===== src/rtl/l2_cpu_issuer_pkg.sv =====
// Shared types for the CPU-side L2 issuer: bus widths, message/response codes and the l2_cpu_req_t bundle.
// 64-bit words, 128-bit lines (two words per line); the word offset is addr[3].
package l2_cpu_issuer_pkg;

   localparam int ADDR_BITS      = 32;
   localparam int BITS_PER_WORD  = 64;
   localparam int WORDS_PER_LINE = 2;
   localparam int BITS_PER_LINE  = BITS_PER_WORD * WORDS_PER_LINE;
   localparam int W_OFF_LO       = 3;
   localparam int W_OFF_W        = 1;
   localparam int LINE_ADDR_BITS = 28;
   localparam int AMO_BITS       = 6;
   localparam int HSIZE_BITS     = 3;
   localparam int HPROT_WIDTH    = 2;
   localparam int BRESP_BITS     = 2;

   typedef logic [ADDR_BITS-1:0]      addr_t;
   typedef logic [BITS_PER_WORD-1:0]  word_t;
   typedef logic [BITS_PER_LINE-1:0]  line_t;
   typedef logic [LINE_ADDR_BITS-1:0] line_addr_t;
   typedef logic [AMO_BITS-1:0]       amo_t;
   typedef logic [HSIZE_BITS-1:0]     hsize_t;
   typedef logic [HPROT_WIDTH-1:0]    hprot_t;
   typedef logic [W_OFF_W-1:0]        w_off_t;

   typedef enum logic [1:0] {
      CPU_READ      = 2'd0,
      CPU_READ_ATOM = 2'd1,
      CPU_WRITE     = 2'd2
   } cpu_msg_t;

   typedef enum logic [BRESP_BITS-1:0] {
      BRESP_OKAY   = 2'd0,
      BRESP_EXOKAY = 2'd1,
      BRESP_SLVERR = 2'd2,
      BRESP_DECERR = 2'd3
   } bresp_t;

   typedef struct packed {
      cpu_msg_t cpu_msg;
      hsize_t   hsize;
      hprot_t   hprot;
      addr_t    addr;
      word_t    word;
      amo_t     amo;
   } l2_cpu_req_t;

   function automatic w_off_t word_off(input addr_t a);
      return a[W_OFF_LO +: W_OFF_W];
   endfunction

endpackage


===== src/rtl/l2_cpu_issuer_word_sel.sv =====
// Picks one word out of an L2 line by word offset.
// Purely combinational; no handshake.
module l2_cpu_issuer_word_sel
   import l2_cpu_issuer_pkg::*;
(
   input  logic [BITS_PER_LINE-1:0] line_i,
   input  logic [W_OFF_W-1:0]       off_i,
   output logic [BITS_PER_WORD-1:0] word_o
);

   always_comb begin
      word_o = '0;
      for (int i = 0; i < WORDS_PER_LINE; i++) begin
         if (off_i == w_off_t'(i)) word_o = line_i[i*BITS_PER_WORD +: BITS_PER_WORD];
      end
   end

endmodule


===== src/rtl/l2_cpu_issuer.sv =====
// One-outstanding CPU -> L2 request issuer; accept-to-response 3 cycles with zero-wait L2, all handshakes registered.
// Optional completion watchdog under L2_ISSUER_TIMEOUT_EN; invalidations are always sunk and counted.
module l2_cpu_issuer
   import l2_cpu_issuer_pkg::*;
#(
   parameter int TIMEOUT_CYCLES = 4096,
   parameter int INVAL_CNT_W    = 16
)
(
   input  logic                      clk,
   input  logic                      rst,
   input  logic                      cpu_req_valid,
   output logic                      cpu_req_ready,
   input  logic                      cpu_req_write,
   input  logic [AMO_BITS-1:0]       cpu_req_amo,
   input  logic [ADDR_BITS-1:0]      cpu_req_addr,
   input  logic [HSIZE_BITS-1:0]     cpu_req_hsize,
   input  logic [HPROT_WIDTH-1:0]    cpu_req_hprot,
   input  logic [BITS_PER_WORD-1:0]  cpu_req_wdata,
   output logic                      cpu_rsp_valid,
   input  logic                      cpu_rsp_ready,
   output logic [BITS_PER_WORD-1:0]  cpu_rsp_rdata,
   output logic                      cpu_rsp_err,
   output logic                      l2_cpu_req_valid,
   input  logic                      l2_cpu_req_ready,
   output l2_cpu_req_t               l2_cpu_req_o,
   input  logic                      l2_rd_rsp_valid,
   output logic                      l2_rd_rsp_ready,
   input  logic [BITS_PER_LINE-1:0]  l2_rd_rsp_line,
   input  logic                      l2_bresp_valid,
   output logic                      l2_bresp_ready,
   input  logic [BRESP_BITS-1:0]     l2_bresp,
   input  logic                      l2_inval_valid,
   output logic                      l2_inval_ready,
   input  logic [LINE_ADDR_BITS-1:0] l2_inval_addr,
   output logic [INVAL_CNT_W-1:0]    inval_cnt,
   output logic                      spurious
);

   typedef enum logic [2:0] {
      ST_IDLE, ST_ISSUE, ST_WAIT_RD, ST_WAIT_BR, ST_RESP
   } issuer_state_t;

   issuer_state_t            state_q, state_d;
   l2_cpu_req_t              req_q;
   logic                     cpu_req_ready_q, l2_req_valid_q, rsp_valid_q;
   logic                     rd_rsp_ready_q, bresp_ready_q, inval_ready_q;
   logic [BITS_PER_WORD-1:0] rdata_q;
   logic                     err_q, spurious_q;
   logic [INVAL_CNT_W-1:0]   inval_cnt_q;
   logic [BITS_PER_WORD-1:0] sel_word;
   logic                     rd_beat, br_beat, accept, tmo_hit, waiting;
   logic                     unused_inval_addr;

   assign unused_inval_addr = ^l2_inval_addr;

   assign rd_beat = l2_rd_rsp_valid & rd_rsp_ready_q;
   assign br_beat = l2_bresp_valid & bresp_ready_q;
   assign accept  = (state_q == ST_IDLE) & cpu_req_valid & cpu_req_ready_q;
   assign waiting = (state_q == ST_WAIT_RD) | (state_q == ST_WAIT_BR);

`ifdef L2_ISSUER_TIMEOUT_EN
   localparam int TMO_W = $clog2(TIMEOUT_CYCLES) + 1;
   logic [TMO_W-1:0] tmo_q;

   assign tmo_hit = waiting & (tmo_q == TMO_W'(TIMEOUT_CYCLES - 1));

   always_ff @(posedge clk) begin
      if (!rst) begin
         tmo_q <= '0;
      end else if (state_q == ST_ISSUE) begin
         tmo_q <= '0;
      end else if (waiting && !tmo_hit) begin
         tmo_q <= tmo_q + 1'b1;
      end
   end
`else
   localparam int unused_timeout_cycles = TIMEOUT_CYCLES;
   assign tmo_hit = 1'b0;
`endif

   l2_cpu_issuer_word_sel u_word_sel (
      .line_i (l2_rd_rsp_line),
      .off_i  (word_off(req_q.addr)),
      .word_o (sel_word)
   );

   always_comb begin
      state_d = state_q;
      case (state_q)
         ST_IDLE:    if (accept) state_d = ST_ISSUE;
         ST_ISSUE:   if (l2_cpu_req_ready)
                        state_d = (req_q.cpu_msg == CPU_WRITE) ? ST_WAIT_BR : ST_WAIT_RD;
         ST_WAIT_RD: if (rd_beat || tmo_hit) state_d = ST_RESP;
         ST_WAIT_BR: if (br_beat || tmo_hit) state_d = ST_RESP;
         ST_RESP:    if (cpu_rsp_ready) state_d = ST_IDLE;
         default:    state_d = ST_IDLE;
      endcase
   end

   // Handshake outputs are registered copies of the next state's decode.
   always_ff @(posedge clk) begin
      if (!rst) begin
         state_q         <= ST_IDLE;
         req_q           <= '0;
         cpu_req_ready_q <= 1'b0;
         l2_req_valid_q  <= 1'b0;
         rsp_valid_q     <= 1'b0;
         rd_rsp_ready_q  <= 1'b0;
         bresp_ready_q   <= 1'b0;
         inval_ready_q   <= 1'b0;
         rdata_q         <= '0;
         err_q           <= 1'b0;
         spurious_q      <= 1'b0;
         inval_cnt_q     <= '0;
      end else begin
         state_q         <= state_d;
         cpu_req_ready_q <= (state_d == ST_IDLE);
         l2_req_valid_q  <= (state_d == ST_ISSUE);
         rsp_valid_q     <= (state_d == ST_RESP);
         rd_rsp_ready_q  <= (state_d != ST_ISSUE) && (state_d != ST_RESP);
         bresp_ready_q   <= (state_d != ST_ISSUE) && (state_d != ST_RESP);
         inval_ready_q   <= 1'b1;

         if (accept) begin
            req_q.cpu_msg <= (cpu_req_amo != '0) ? CPU_READ_ATOM :
                             (cpu_req_write ? CPU_WRITE : CPU_READ);
            req_q.hsize   <= cpu_req_hsize;
            req_q.hprot   <= cpu_req_hprot;
            req_q.addr    <= cpu_req_addr;
            req_q.word    <= cpu_req_wdata;
            req_q.amo     <= cpu_req_amo;
         end

         if (state_q == ST_WAIT_RD && rd_beat) begin
            rdata_q <= sel_word;
            err_q   <= 1'b0;
         end else if (state_q == ST_WAIT_BR && br_beat) begin
            rdata_q <= '0;
            err_q   <= (l2_bresp != BRESP_OKAY);
         end else if (tmo_hit) begin
            rdata_q <= '0;
            err_q   <= 1'b1;
         end

         if ((rd_beat && state_q != ST_WAIT_RD) || (br_beat && state_q != ST_WAIT_BR))
            spurious_q <= 1'b1;

         if (l2_inval_valid && inval_ready_q && !(&inval_cnt_q))
            inval_cnt_q <= inval_cnt_q + 1'b1;
      end
   end

   assign cpu_req_ready    = cpu_req_ready_q;
   assign cpu_rsp_valid    = rsp_valid_q;
   assign cpu_rsp_rdata    = rdata_q;
   assign cpu_rsp_err      = err_q;
   assign l2_cpu_req_valid = l2_req_valid_q;
   assign l2_cpu_req_o     = req_q;
   assign l2_rd_rsp_ready  = rd_rsp_ready_q;
   assign l2_bresp_ready   = bresp_ready_q;
   assign l2_inval_ready   = inval_ready_q;
   assign inval_cnt        = inval_cnt_q;
   assign spurious         = spurious_q;

endmodule


===== config.mk =====
export PLATFORM = ihp-sg13g2
export DESIGN_NAME = l2_cpu_issuer
export DESIGN_NICKNAME = d
export VERILOG_FILES = /design/src/rtl/l2_cpu_issuer_pkg.sv /design/src/rtl/l2_cpu_issuer_word_sel.sv /design/src/rtl/l2_cpu_issuer.sv
export SDC_FILE = /design/constraint.sdc
export NUM_CORES = 1
export LEC_CHECK = 0
export BUFFER_PORTS_ARGS = -buffer_cell sg13g2_buf_2
export CORE_AREA = 20 20 230 191
export CTS_BUF_LIST = sg13g2_buf_8
export CTS_CLUSTER_SIZE = 6
export DETAILED_ROUTE_END_ITERATION = 10
export DIE_AREA = 0 0 250 211
export GPL_TIMING_DRIVEN = 0
export PLACE_DENSITY = 0.82
export SETUP_SLACK_MARGIN = 0.2
export SLEW_MARGIN = 20
export SYNTH_ARGS = -nofsm -noshare
export SYNTH_HDL_FRONTEND = slang
export SYNTH_HIERARCHICAL = 1
export SYNTH_SLANG_ARGS = --single-unit

===== constraint.sdc =====
create_clock -name clk -period 1.2 [get_ports clk]
set_input_delay 0.12 -clock clk [delete_from_list [all_inputs] [get_ports clk]]
set_output_delay 0.12 -clock clk [all_outputs]
set_load 0.1 [all_outputs]

==> results.json, run 1 <==
{
  "synth_area_leader_cell": "dfrbpq_1",
  "ys_seq_elements": 198,
  "drt_iter0_markers": 1224,
  "h-tree-depth": 5,
  "fp.dieH_um": 211,
  "syn_area_per_cell_um2": 18.5,
  "place.port_buffers": 442,
  "min_period_ps": 1350,
  "synthCells": 915,
  "core_area_um2": 34900,
  "layout.nets": 2130,
  "via_per_inst": 6.18,
  "die_w_um": 250,
  "dp.cells": 1622,
  "synth_top_area_share_pct": 57.2,
  "grt_pass1_wl_um": 85000,
  "crit_chain": "buf_8 > buf_8 > nand3b_1 > buf_2 > nor2_2 > buf_8 > buf_16 > buf_8 > buf_8 > a22oi_1 > nor2_1",
  "area_growth_pct": 79.6,
  "worst-path-buf-inv": 7,
  "fanout_violations": 1,
  "setup_viol": 158,
  "final_core_util_pct": 87.3,
  "cts_tree": "built",
  "cts-root-buf": "buf_8",
  "setup_ws_ps": -148,
  "crit_fanout": 8,
  "dieArea_um2": 52800,
  "grt_use_total_pct": 14.4,
  "setup.worst_path.end_class": "flop",
  "grt_pass1_vias": 10500,
  "cp_slowest_cell": "dfrbpq_1",
  "initial_core_util_pct": 48.6,
  "critPathTopFamily": "buffers and inverters",
  "wl_per_cell_um": 39.0,
  "netlist-cell-type-count": 31,
  "clockBufferDepth": 3,
  "rsz0062_at_grt": "true",
  "clock-sinks": 198,
  "seq_area_frac_synth_pct": 57.2,
  "crit_top_cell": "buf_8",
  "finalHoldViolCount": 0,
  "layout-drive-gt1-share_pct": 47.9,
  "max_freq_mhz": 742,
  "clkLatencyLatePin_ps": 310,
  "taps": 0,
  "period_share_pct": 112,
  "grt_remaining_overflow": 0,
  "wl_um": 72600,
  "remaining_drc_errors": 0,
  "cpPeakStageDelay_ps": 200,
  "dr.pass1.iters": 5,
  "grt_max_degree": 17,
  "numCtsBuffers": 49,
  "cp_data_arrival_time_ps": 1520,
  "finalClockSkew_ps": 8.33,
  "antenna_cells": 0,
  "tightestPinTransition_ps": 338,
  "path_clk_slew_ps": 30,
  "pin_count": 471,
  "synthTopCellsByArea": "dfrbpq_1, mux2_1, a21oi_1",
  "synth_area_um2": 17000,
  "peakVddDrop_mv": 7.55,
  "ys_warn_count": 4,
  "power.density_cell_area_nw_per_um2": 584,
  "hold_class": "in2reg",
  "leakagePower_nw": 658,
  "status": "finished with violations",
  "cap_violations": 0,
  "synth_ff_type": "dfrbpq_1",
  "num_rows": 44,
  "fin_hold_ws_ps": 30.9,
  "place.gp.congestion": 0.649,
  "antenna_found_initial": 0,
  "drv_slew": 0,
  "detail-route-antenna-nets": 0,
  "failed_checks": "max-fanout violations, negative setup slack",
  "worstSetupPathType": "reg2reg",
  "slew_headroom_pct": 86.5,
  "cp.required_ps": 1370,
  "vias": 11500,
  "startpoint_type": "flop",
  "place_hpwl_um": 40900,
  "stdcell_count": 1863
}
## per-stage QoR
| step | worst slack [ps] | setup TNS (ps) | area [µm²] | power, mW |
|---|---|---|---|---|
| floorplan | -23.8 | -956 | 18900 | 10.9 |
| global placement | -29.9 | -298 | 22900 | 11.5 |
| detailed placement | -603 | -88680 | 23400 | 11.6 |
| CTS | -40.0 | -1860 | 27700 | 16.8 |
| global route | -245 | -18670 | 30500 | 18.1 |
| finish | -148 | -8900 | 30500 | 17.8 |
## layer usage
layer / share of wire [%] / vias to the layer above / track usage [%] / wire [µm]
Metal3: 37 / 915 / 20.6 / 26600
Metal2: 50 / 5567 / 37.6 / 36600
Metal5: 0.19 / - / 0 / 140
Metal4: 13 / 37 / 1.18 / 9230
Metal1: - / 4991 / - / -
## state kept, by name, indices dropped and copies added (netlist names)
| signal | cells |
|---|---|
| l2_cpu_req_o | 109 |
| cpu_rsp_rdata | 64 |
| inval_cnt | 16 |
| state_q | 3 |
| cpu_req_ready | 1 |
| cpu_rsp_err | 1 |
| l2_bresp_ready | 1 |
| l2_cpu_req_valid | 1 |
| l2_inval_ready | 1 |
| spurious | 1 |
## placed cells by master (no fill, tap or decap), types with 4 or more instances in the layout
cell and instances:
a21o_1 4, a21oi_1 22, a21oi_2 102, a22oi_1 64, and2_1 6, buf_1 71, buf_16 69, buf_2 469
buf_4 14, buf_8 86, dfrbpq_1 177, dfrbpq_2 21, dlygate4sd3_1 108, inv_1 18, mux2_1 62, mux2_2 4
nand2_1 22, nand2_2 93, nand2b_1 103, nand2b_2 7, nand3_1 10, nand3b_1 5, nand4_1 6, nor2_1 74
nor2_2 7, nor3_2 11, nor4_2 7, o21ai_1 11, tiehi 198
## worst min-delay path: cells and delay by family
family,cells,cell delay [ps]
buffers and inverters,1,70
AND/OR/NAND/NOR,1,50
AO/OA/AOI/OAI,1,60
## logic make-up (layout without fill, tap and decap cells)
logic type | after synthesis | after routing | share of synthesized area (%)
AND/OR/NAND/NOR | 362 | 362 | 17.9
buffers and inverters | 84 | 835 | 6.08
other | 1 | 198 | 0.0428
multiplexers | 66 | 66 | 7.10
flip-flops | 198 | 198 | 57.2
AO/OA/AOI/OAI | 204 | 204 | 11.7
## cells in the mapped netlist (7+ instances only)
library cell / n
dfrbpq_1: 198
a21oi_1: 123
nand2_1: 115
nand2b_1: 110
nor2_1: 80
a22oi_1: 64
mux2_1: 62
buf_2: 30
buf_1: 23
buf_4: 14
nor3_1: 13
o21ai_1: 11
nand3_1: 10
inv_1: 9
buf_16: 7
## report_power, final
group | internal [mW] | switching, mW | total, mW
combinational | 1.52 | 1.81 | 3.33
sequential | 9.23 | 0.110 | 9.34
clock | 3.02 | 2.10 | 5.12
## path summary, 6_finish.rpt
kind	startpoint	depth (start not counted)	to	slack, ps
min reg2reg	l2_cpu_req_o[29]	2	l2_cpu_req_o[29]	300
max reg2reg	state_q[1]	11	cpu_rsp_rdata[27]	-150
max	state_q[1]	11	cpu_rsp_rdata[27]	-150
min	cpu_req_amo[5]	3	l2_cpu_req_o[5]	30
## layout make-up
type / instances / area, µm²
sequential: 198 / 9740
multi-input combinational: 632 / 7300
tie: 198 / 1440
inverter: 9 / 49.0
clock inverter: 9 / 49.0
fill: 936 / 4410
timing repair buffer: 693 / 8670
clock buffer: 49 / 1160
buffer: 75 / 2070
## timing repair
action                                  CTS  global route
pin swaps                                62           184
endpoints found under the setup margin  196           198
endpoints found under the hold margin   107             1
hold buffers                            107             1
resized for setup                       182           301
setup buffers                            27            48
gates cloned                              0             0
No activity file was read; power rests on OpenSTA's default activity.
==> inputs of run 2 (changes only) <==
Settings changed: REMOVE_ABC_BUFFERS from default to 1.
==> run 2 against run 1 <==
Net effect: global-route usage rose by 0.48 points; the run still ends with max-fanout violations, negative setup slack unresolved; sequential share of layout area rose by 0.92 points; via count grew 2.4%; critical path depth decreased by 1; clock-buffer cell count stayed put.
==> results.json, run 2 (same netlist as run 1, synthesis figures left out) <==
{
  "startpoint_type": "flop",
  "setup_ws_ps": -71.6,
  "taps": 0,
  "drv_slew": 0,
  "clock-sinks": 198,
  "fin_area_um2": 29600,
  "place.port_buffers": 442,
  "wl_um": 71900,
  "remaining_drc_errors": 0,
  "h-tree-depth": 5,
  "wl_per_cell_um": 39.1,
  "worstSetupPathType": "reg2reg",
  "antenna_found_initial": 0,
  "hold_class": "in2reg",
  "layout-drive-gt1-share_pct": 45.4,
  "pin_count": 471,
  "stdcell_count": 1840,
  "via_per_inst": 6.40,
  "finalHoldViolCount": 0,
  "dp.cells": 1589,
  "grt_pass1_wl_um": 87300,
  "peakVddDrop_mv": 9.88,
  "core_area_um2": 34900,
  "setup_viol": 71,
  "status": "finished with violations",
  "layout_common_cells": "buf_2, tiehi, dfrbpq_1",
  "grt_pass1_vias": 10400,
  "min_period_ps": 1270,
  "cap_violations": 0,
  "max_freq_mhz": 786,
  "slew_headroom_pct": 85.4,
  "grt_max_degree": 17,
  "die_w_um": 250,
  "antenna_cells": 0,
  "vias": 11800,
  "power_mw": 17.6,
  "dr.pass1.iters": 5,
  "grt_use_total_pct": 14.8,
  "cpPeakStageDelay_ps": 190,
  "finalClockSkew_ps": 13.5,
  "setup_tns_ps": -1850,
  "fp.dieH_um": 211,
  "clockBufferDepth": 3,
  "fin_hold_ws_ps": 47.6,
  "initial_core_util_pct": 48.6,
  "final_common_cell": "buf_2",
  "crit_chain": "buf_8 > nor4_2 > buf_2 > buf_8 > buf_16 > buf_16 > buf_1 > buf_16 > nand2b_1 > a21oi_1",
  "detail-route-antenna-nets": 0,
  "num_rows": 44,
  "crit_top_cell": "buf_16",
  "numCtsBuffers": 49,
  "fanout_violations": 1,
  "cp_slowest_cell": "dfrbpq_2",
  "cts_tree": "built",
  "dpl_cell_area_um2": 22200,
  "setup.worst_path.end_class": "flop",
  "period_share_pct": 106,
  "post-place-ws_ps": -824,
  "layout.nets": 2110,
  "drt_iter0_markers": 1403,
  "rsz0062_at_grt": "true",
  "crit_fanout": 8,
  "largest_register_ffs": 109,
  "dieArea_um2": 52800,
  "final_core_util_pct": 84.9,
  "power.density_cell_area_nw_per_um2": 593,
  "path_clk_slew_ps": 30,
  "grt_remaining_overflow": 0,
  "area_growth_pct": 74.5,
  "place_hpwl_um": 39800,
  "failed_checks": "max-fanout violations, negative setup slack",
  "clkLatencyLatePin_ps": 310,
  "tightestPinTransition_ps": 367,
  "place.gp.congestion": 0.616,
  "leakagePower_nw": 706,
  "cp_data_arrival_time_ps": 1450,
  "cts-root-buf": "buf_8",
  "cp.required_ps": 1380
}
-- run 2: changes by cell type in the layout (fill, tap and decap cells not counted), sizes merged --
cell  change
buf      -20
inv       -3
-- run 2: power breakdown --
group	switching, mW	internal, mW
clock network	2.06	3.01
logic	1.74	1.40
registers	0.114	9.23
total	3.92	13.6
-- run 2: worst paths after layout --
kind / start / slack (ps) / to / cells past startpoint
worst min register to register: l2_cpu_req_o[6] / 300 / l2_cpu_req_o[6] / 2
worst min-delay path: rst / 50 / l2_inval_ready / 2
worst max register to register: state_q[2] / -70 / l2_cpu_req_o[90] / 10
worst max-delay path: state_q[2] / -70 / l2_cpu_req_o[90] / 10
-- run 2: routing by layer --
metal   track usage (%)  up-vias  wire, µm
Metal5                0        -       122
Metal2             41.6     5691     37100
Metal4             1.27       22      9490
Metal3             19.1     1109     25200
Metal1                -     4962         -
-- run 2: final cells by class --
class | instances | area (µm²)
multi-input cells | 632 | 7100
tie cells | 198 | 1440
fillers | 941 | 5270
clock inverters | 6 | 32.7
repair buffers | 748 | 10100
clock buffers | 49 | 1160
flip-flops and latches | 198 | 9740
inverters | 9 | 49.0
-- run 2: timing repair --
item / in CTS / in global routing
setup endpoints to repair: 196 / 199
pin swaps: 93 / 109
hold buffers: 108 / 0
hold endpoints to repair: 108 / 0
setup buffers: 35 / 53
resized for setup: 320 / 191
-- run 2: critical path: cells and delay by family (launching register included) --
family	cells	cell delay, ps
and+or+nand+nor	2	240
DFF	1	190
buffers and inverters	7	660
AOI/OAI and AO/OA	1	60
==> inputs of run 3 (changes only) <==
Settings changed: RECOVER_POWER from default to 100.
==> run 3 against run 2 <==
Net effect: the run still ends with max-fanout violations, negative setup slack unresolved; fmax rose by 0.97%; cell area fell by 1.2%; total power fell by 0.26%; flip-flop and latch count did not move; clock power barely moved; wire length barely moved; die area did not move; utilization fell by 0.99 points; clock-buffer cell count did not move; sequential share of layout area rose by 0.39 points; combinational power fell by 2%.
==> results.json, run 3 (same netlist as run 1, synthesis figures left out) <==
{
  "cpPeakStageDelay_ps": 190,
  "fill_cells": 1075,
  "crit_top_cell": "buf_16",
  "dpl_cell_area_um2": 22200,
  "critPathTopFamily": "buffers and inverters",
  "antenna_found_initial": 0,
  "clockBufferDepth": 3,
  "grt_remaining_overflow": 0,
  "p_int_mw": 13.6,
  "cts-root-buf": "buf_8",
  "grt_use_total_pct": 14.8,
  "p_seq_share_pct": 53.3,
  "clock-sinks": 198,
  "final_common_cell": "buf_2",
  "path_clk_slew_ps": 30,
  "largest_register_ffs": 109,
  "grt_pass1_vias": 10400,
  "clkLatencyLatePin_ps": 310,
  "grt_use_metal2_pct": 41.6,
  "dieArea_um2": 52800,
  "worst-path-buf-inv": 6,
  "initial_core_util_pct": 48.6,
  "period_share_pct": 105,
  "fanout_violations": 1,
  "place.port_buffers": 442,
  "failed_checks": "max-fanout violations, negative setup slack",
  "layout-drive-gt1-share_pct": 35.1,
  "power.density_cell_area_nw_per_um2": 598,
  "p_sw_share_pct": 22.4,
  "setup_ws_ps": -59.4,
  "drt_iter0_markers": 1424,
  "dr.pass1.iters": 4,
  "drv_slew": 0,
  "grtUsagemetal3_pct": 19.1,
  "die_w_um": 250,
  "crit_chain": "buf_8 > nand3b_1 > buf_2 > nor2_2 > buf_8 > buf_16 > buf_16 > buf_16 > a22oi_1 > nor2_1",
  "final_core_util_pct": 83.9,
  "power_frac_clock_pct": 29.0,
  "pin_count": 471,
  "tightestPinTransition_ps": 489,
  "switching_power_mw": 3.92,
  "peakVddDrop_mv": 9.81,
  "detail-route-antenna-nets": 0,
  "setup_tns_ps": -1230,
  "slew_headroom_pct": 80.5,
  "vias": 11800,
  "layout.nets": 2110,
  "worstSetupPathType": "reg2reg",
  "grt_max_degree": 17,
  "cap_violations": 0,
  "grt_use_metal4_pct": 1.27,
  "cp_slowest_cell": "dfrbpq_2",
  "cp_data_arrival_time_ps": 1420,
  "p_comb_share_pct": 17.7,
  "remaining_drc_errors": 0,
  "max_freq_mhz": 794,
  "cp.required_ps": 1360,
  "finalClockSkew_ps": 13.2,
  "seq_area_um2": 9740,
  "status": "finished with violations",
  "core_area_um2": 34900,
  "taps": 0,
  "busiest_layer": "Metal2",
  "area_growth_pct": 72.5,
  "wl_um": 71800,
  "multiInputGateArea_um2": 7100,
  "numCtsBuffers": 49,
  "fp.dieH_um": 211,
  "min_period_ps": 1260,
  "antenna_cells": 0,
  "rsz0062_at_grt": "true",
  "finalHoldViolCount": 0,
  "crit_fanout": 5,
  "startpoint_type": "flop",
  "setup_viol": 60,
  "num_rows": 44,
  "setup.worst_path.end_class": "flop",
  "cts_tree": "built",
  "grt_pass1_wl_um": 87300,
  "layout_common_cells": "buf_2, buf_1, tiehi",
  "wl_per_cell_um": 39.0,
  "hold_class": "in2reg",
  "h-tree-depth": 5,
  "leakagePower_nw": 695,
  "fin_area_um2": 29300,
  "place.gp.congestion": 0.616,
  "via_per_inst": 6.42,
  "place_hpwl_um": 39800
}
==> run 3: cell types whose count changed in the layout (fill, tap and decap cells not counted) <==
cell	delta
buf_2	-190
buf_1	+190
==> run 3: per-stage QoR <==
step,hold slack (ps),setup WS [ps],cells,power [mW]
finish,48.2,-59.4,1840,17.5
global route,31.3,-150,1840,17.8
CTS,20.6,31.5,1787,17.0
detailed placement,292,-824,1589,11.4
global placement,282,-11260,1479,11.9
floorplan,152,-7630,1037,11.3
==> run 3: path summary, 6_finish.rpt <==
kind,endpoint,cells after the start,from,slack [ps]
min reg2reg,l2_cpu_req_o[6],2,l2_cpu_req_o[6],300
max reg2reg,cpu_rsp_rdata[43],10,state_q[2],-60
min,l2_inval_ready,2,rst,50
max,cpu_rsp_rdata[43],10,state_q[2],-60
==> run 3: area by class of cell <==
cell class / instances / area share, %
timing repair buffer: 748 / 33.4
clock buffer: 49 / 3.95
multi-input combinational: 632 / 24.2
tie: 198 / 4.91
inverter: 9 / 0.167
sequential: 198 / 33.3
clock inverter: 6 / 0.112
==> run 3: power by group through the flow <==
stage          clock network [mW]  logic [mW]  registers (mW)
2_1_floorplan                   0        1.16            10.1
3_5_place_dp                    0        2.01            9.39
6_report                     5.08        3.09            9.34
3_3_place_gp                    0        2.53            9.37
5_1_grt                      5.30        3.20            9.34
4_1_cts                      4.89        2.78            9.31
==> run 3: what timing repair did <==
action | CTS | global route
setup buffers | 35 | 53
hold buffers | 108 | 0
pin swaps | 93 | 109
setup endpoints to repair | 196 | 199
endpoints found under the hold margin | 108 | 0
gates cloned | 0 | 0
resized for setup | 320 | 191
==> run 3: per-layer routing <==
metal   routed length [µm]  vias to the layer above  share of wire (%)
Metal1                   -                     4960                  -
Metal2               37000                     5752                 52
Metal3               25300                     1080                 35
Metal4                9360                       20                 13
Metal5                 120                        -               0.17
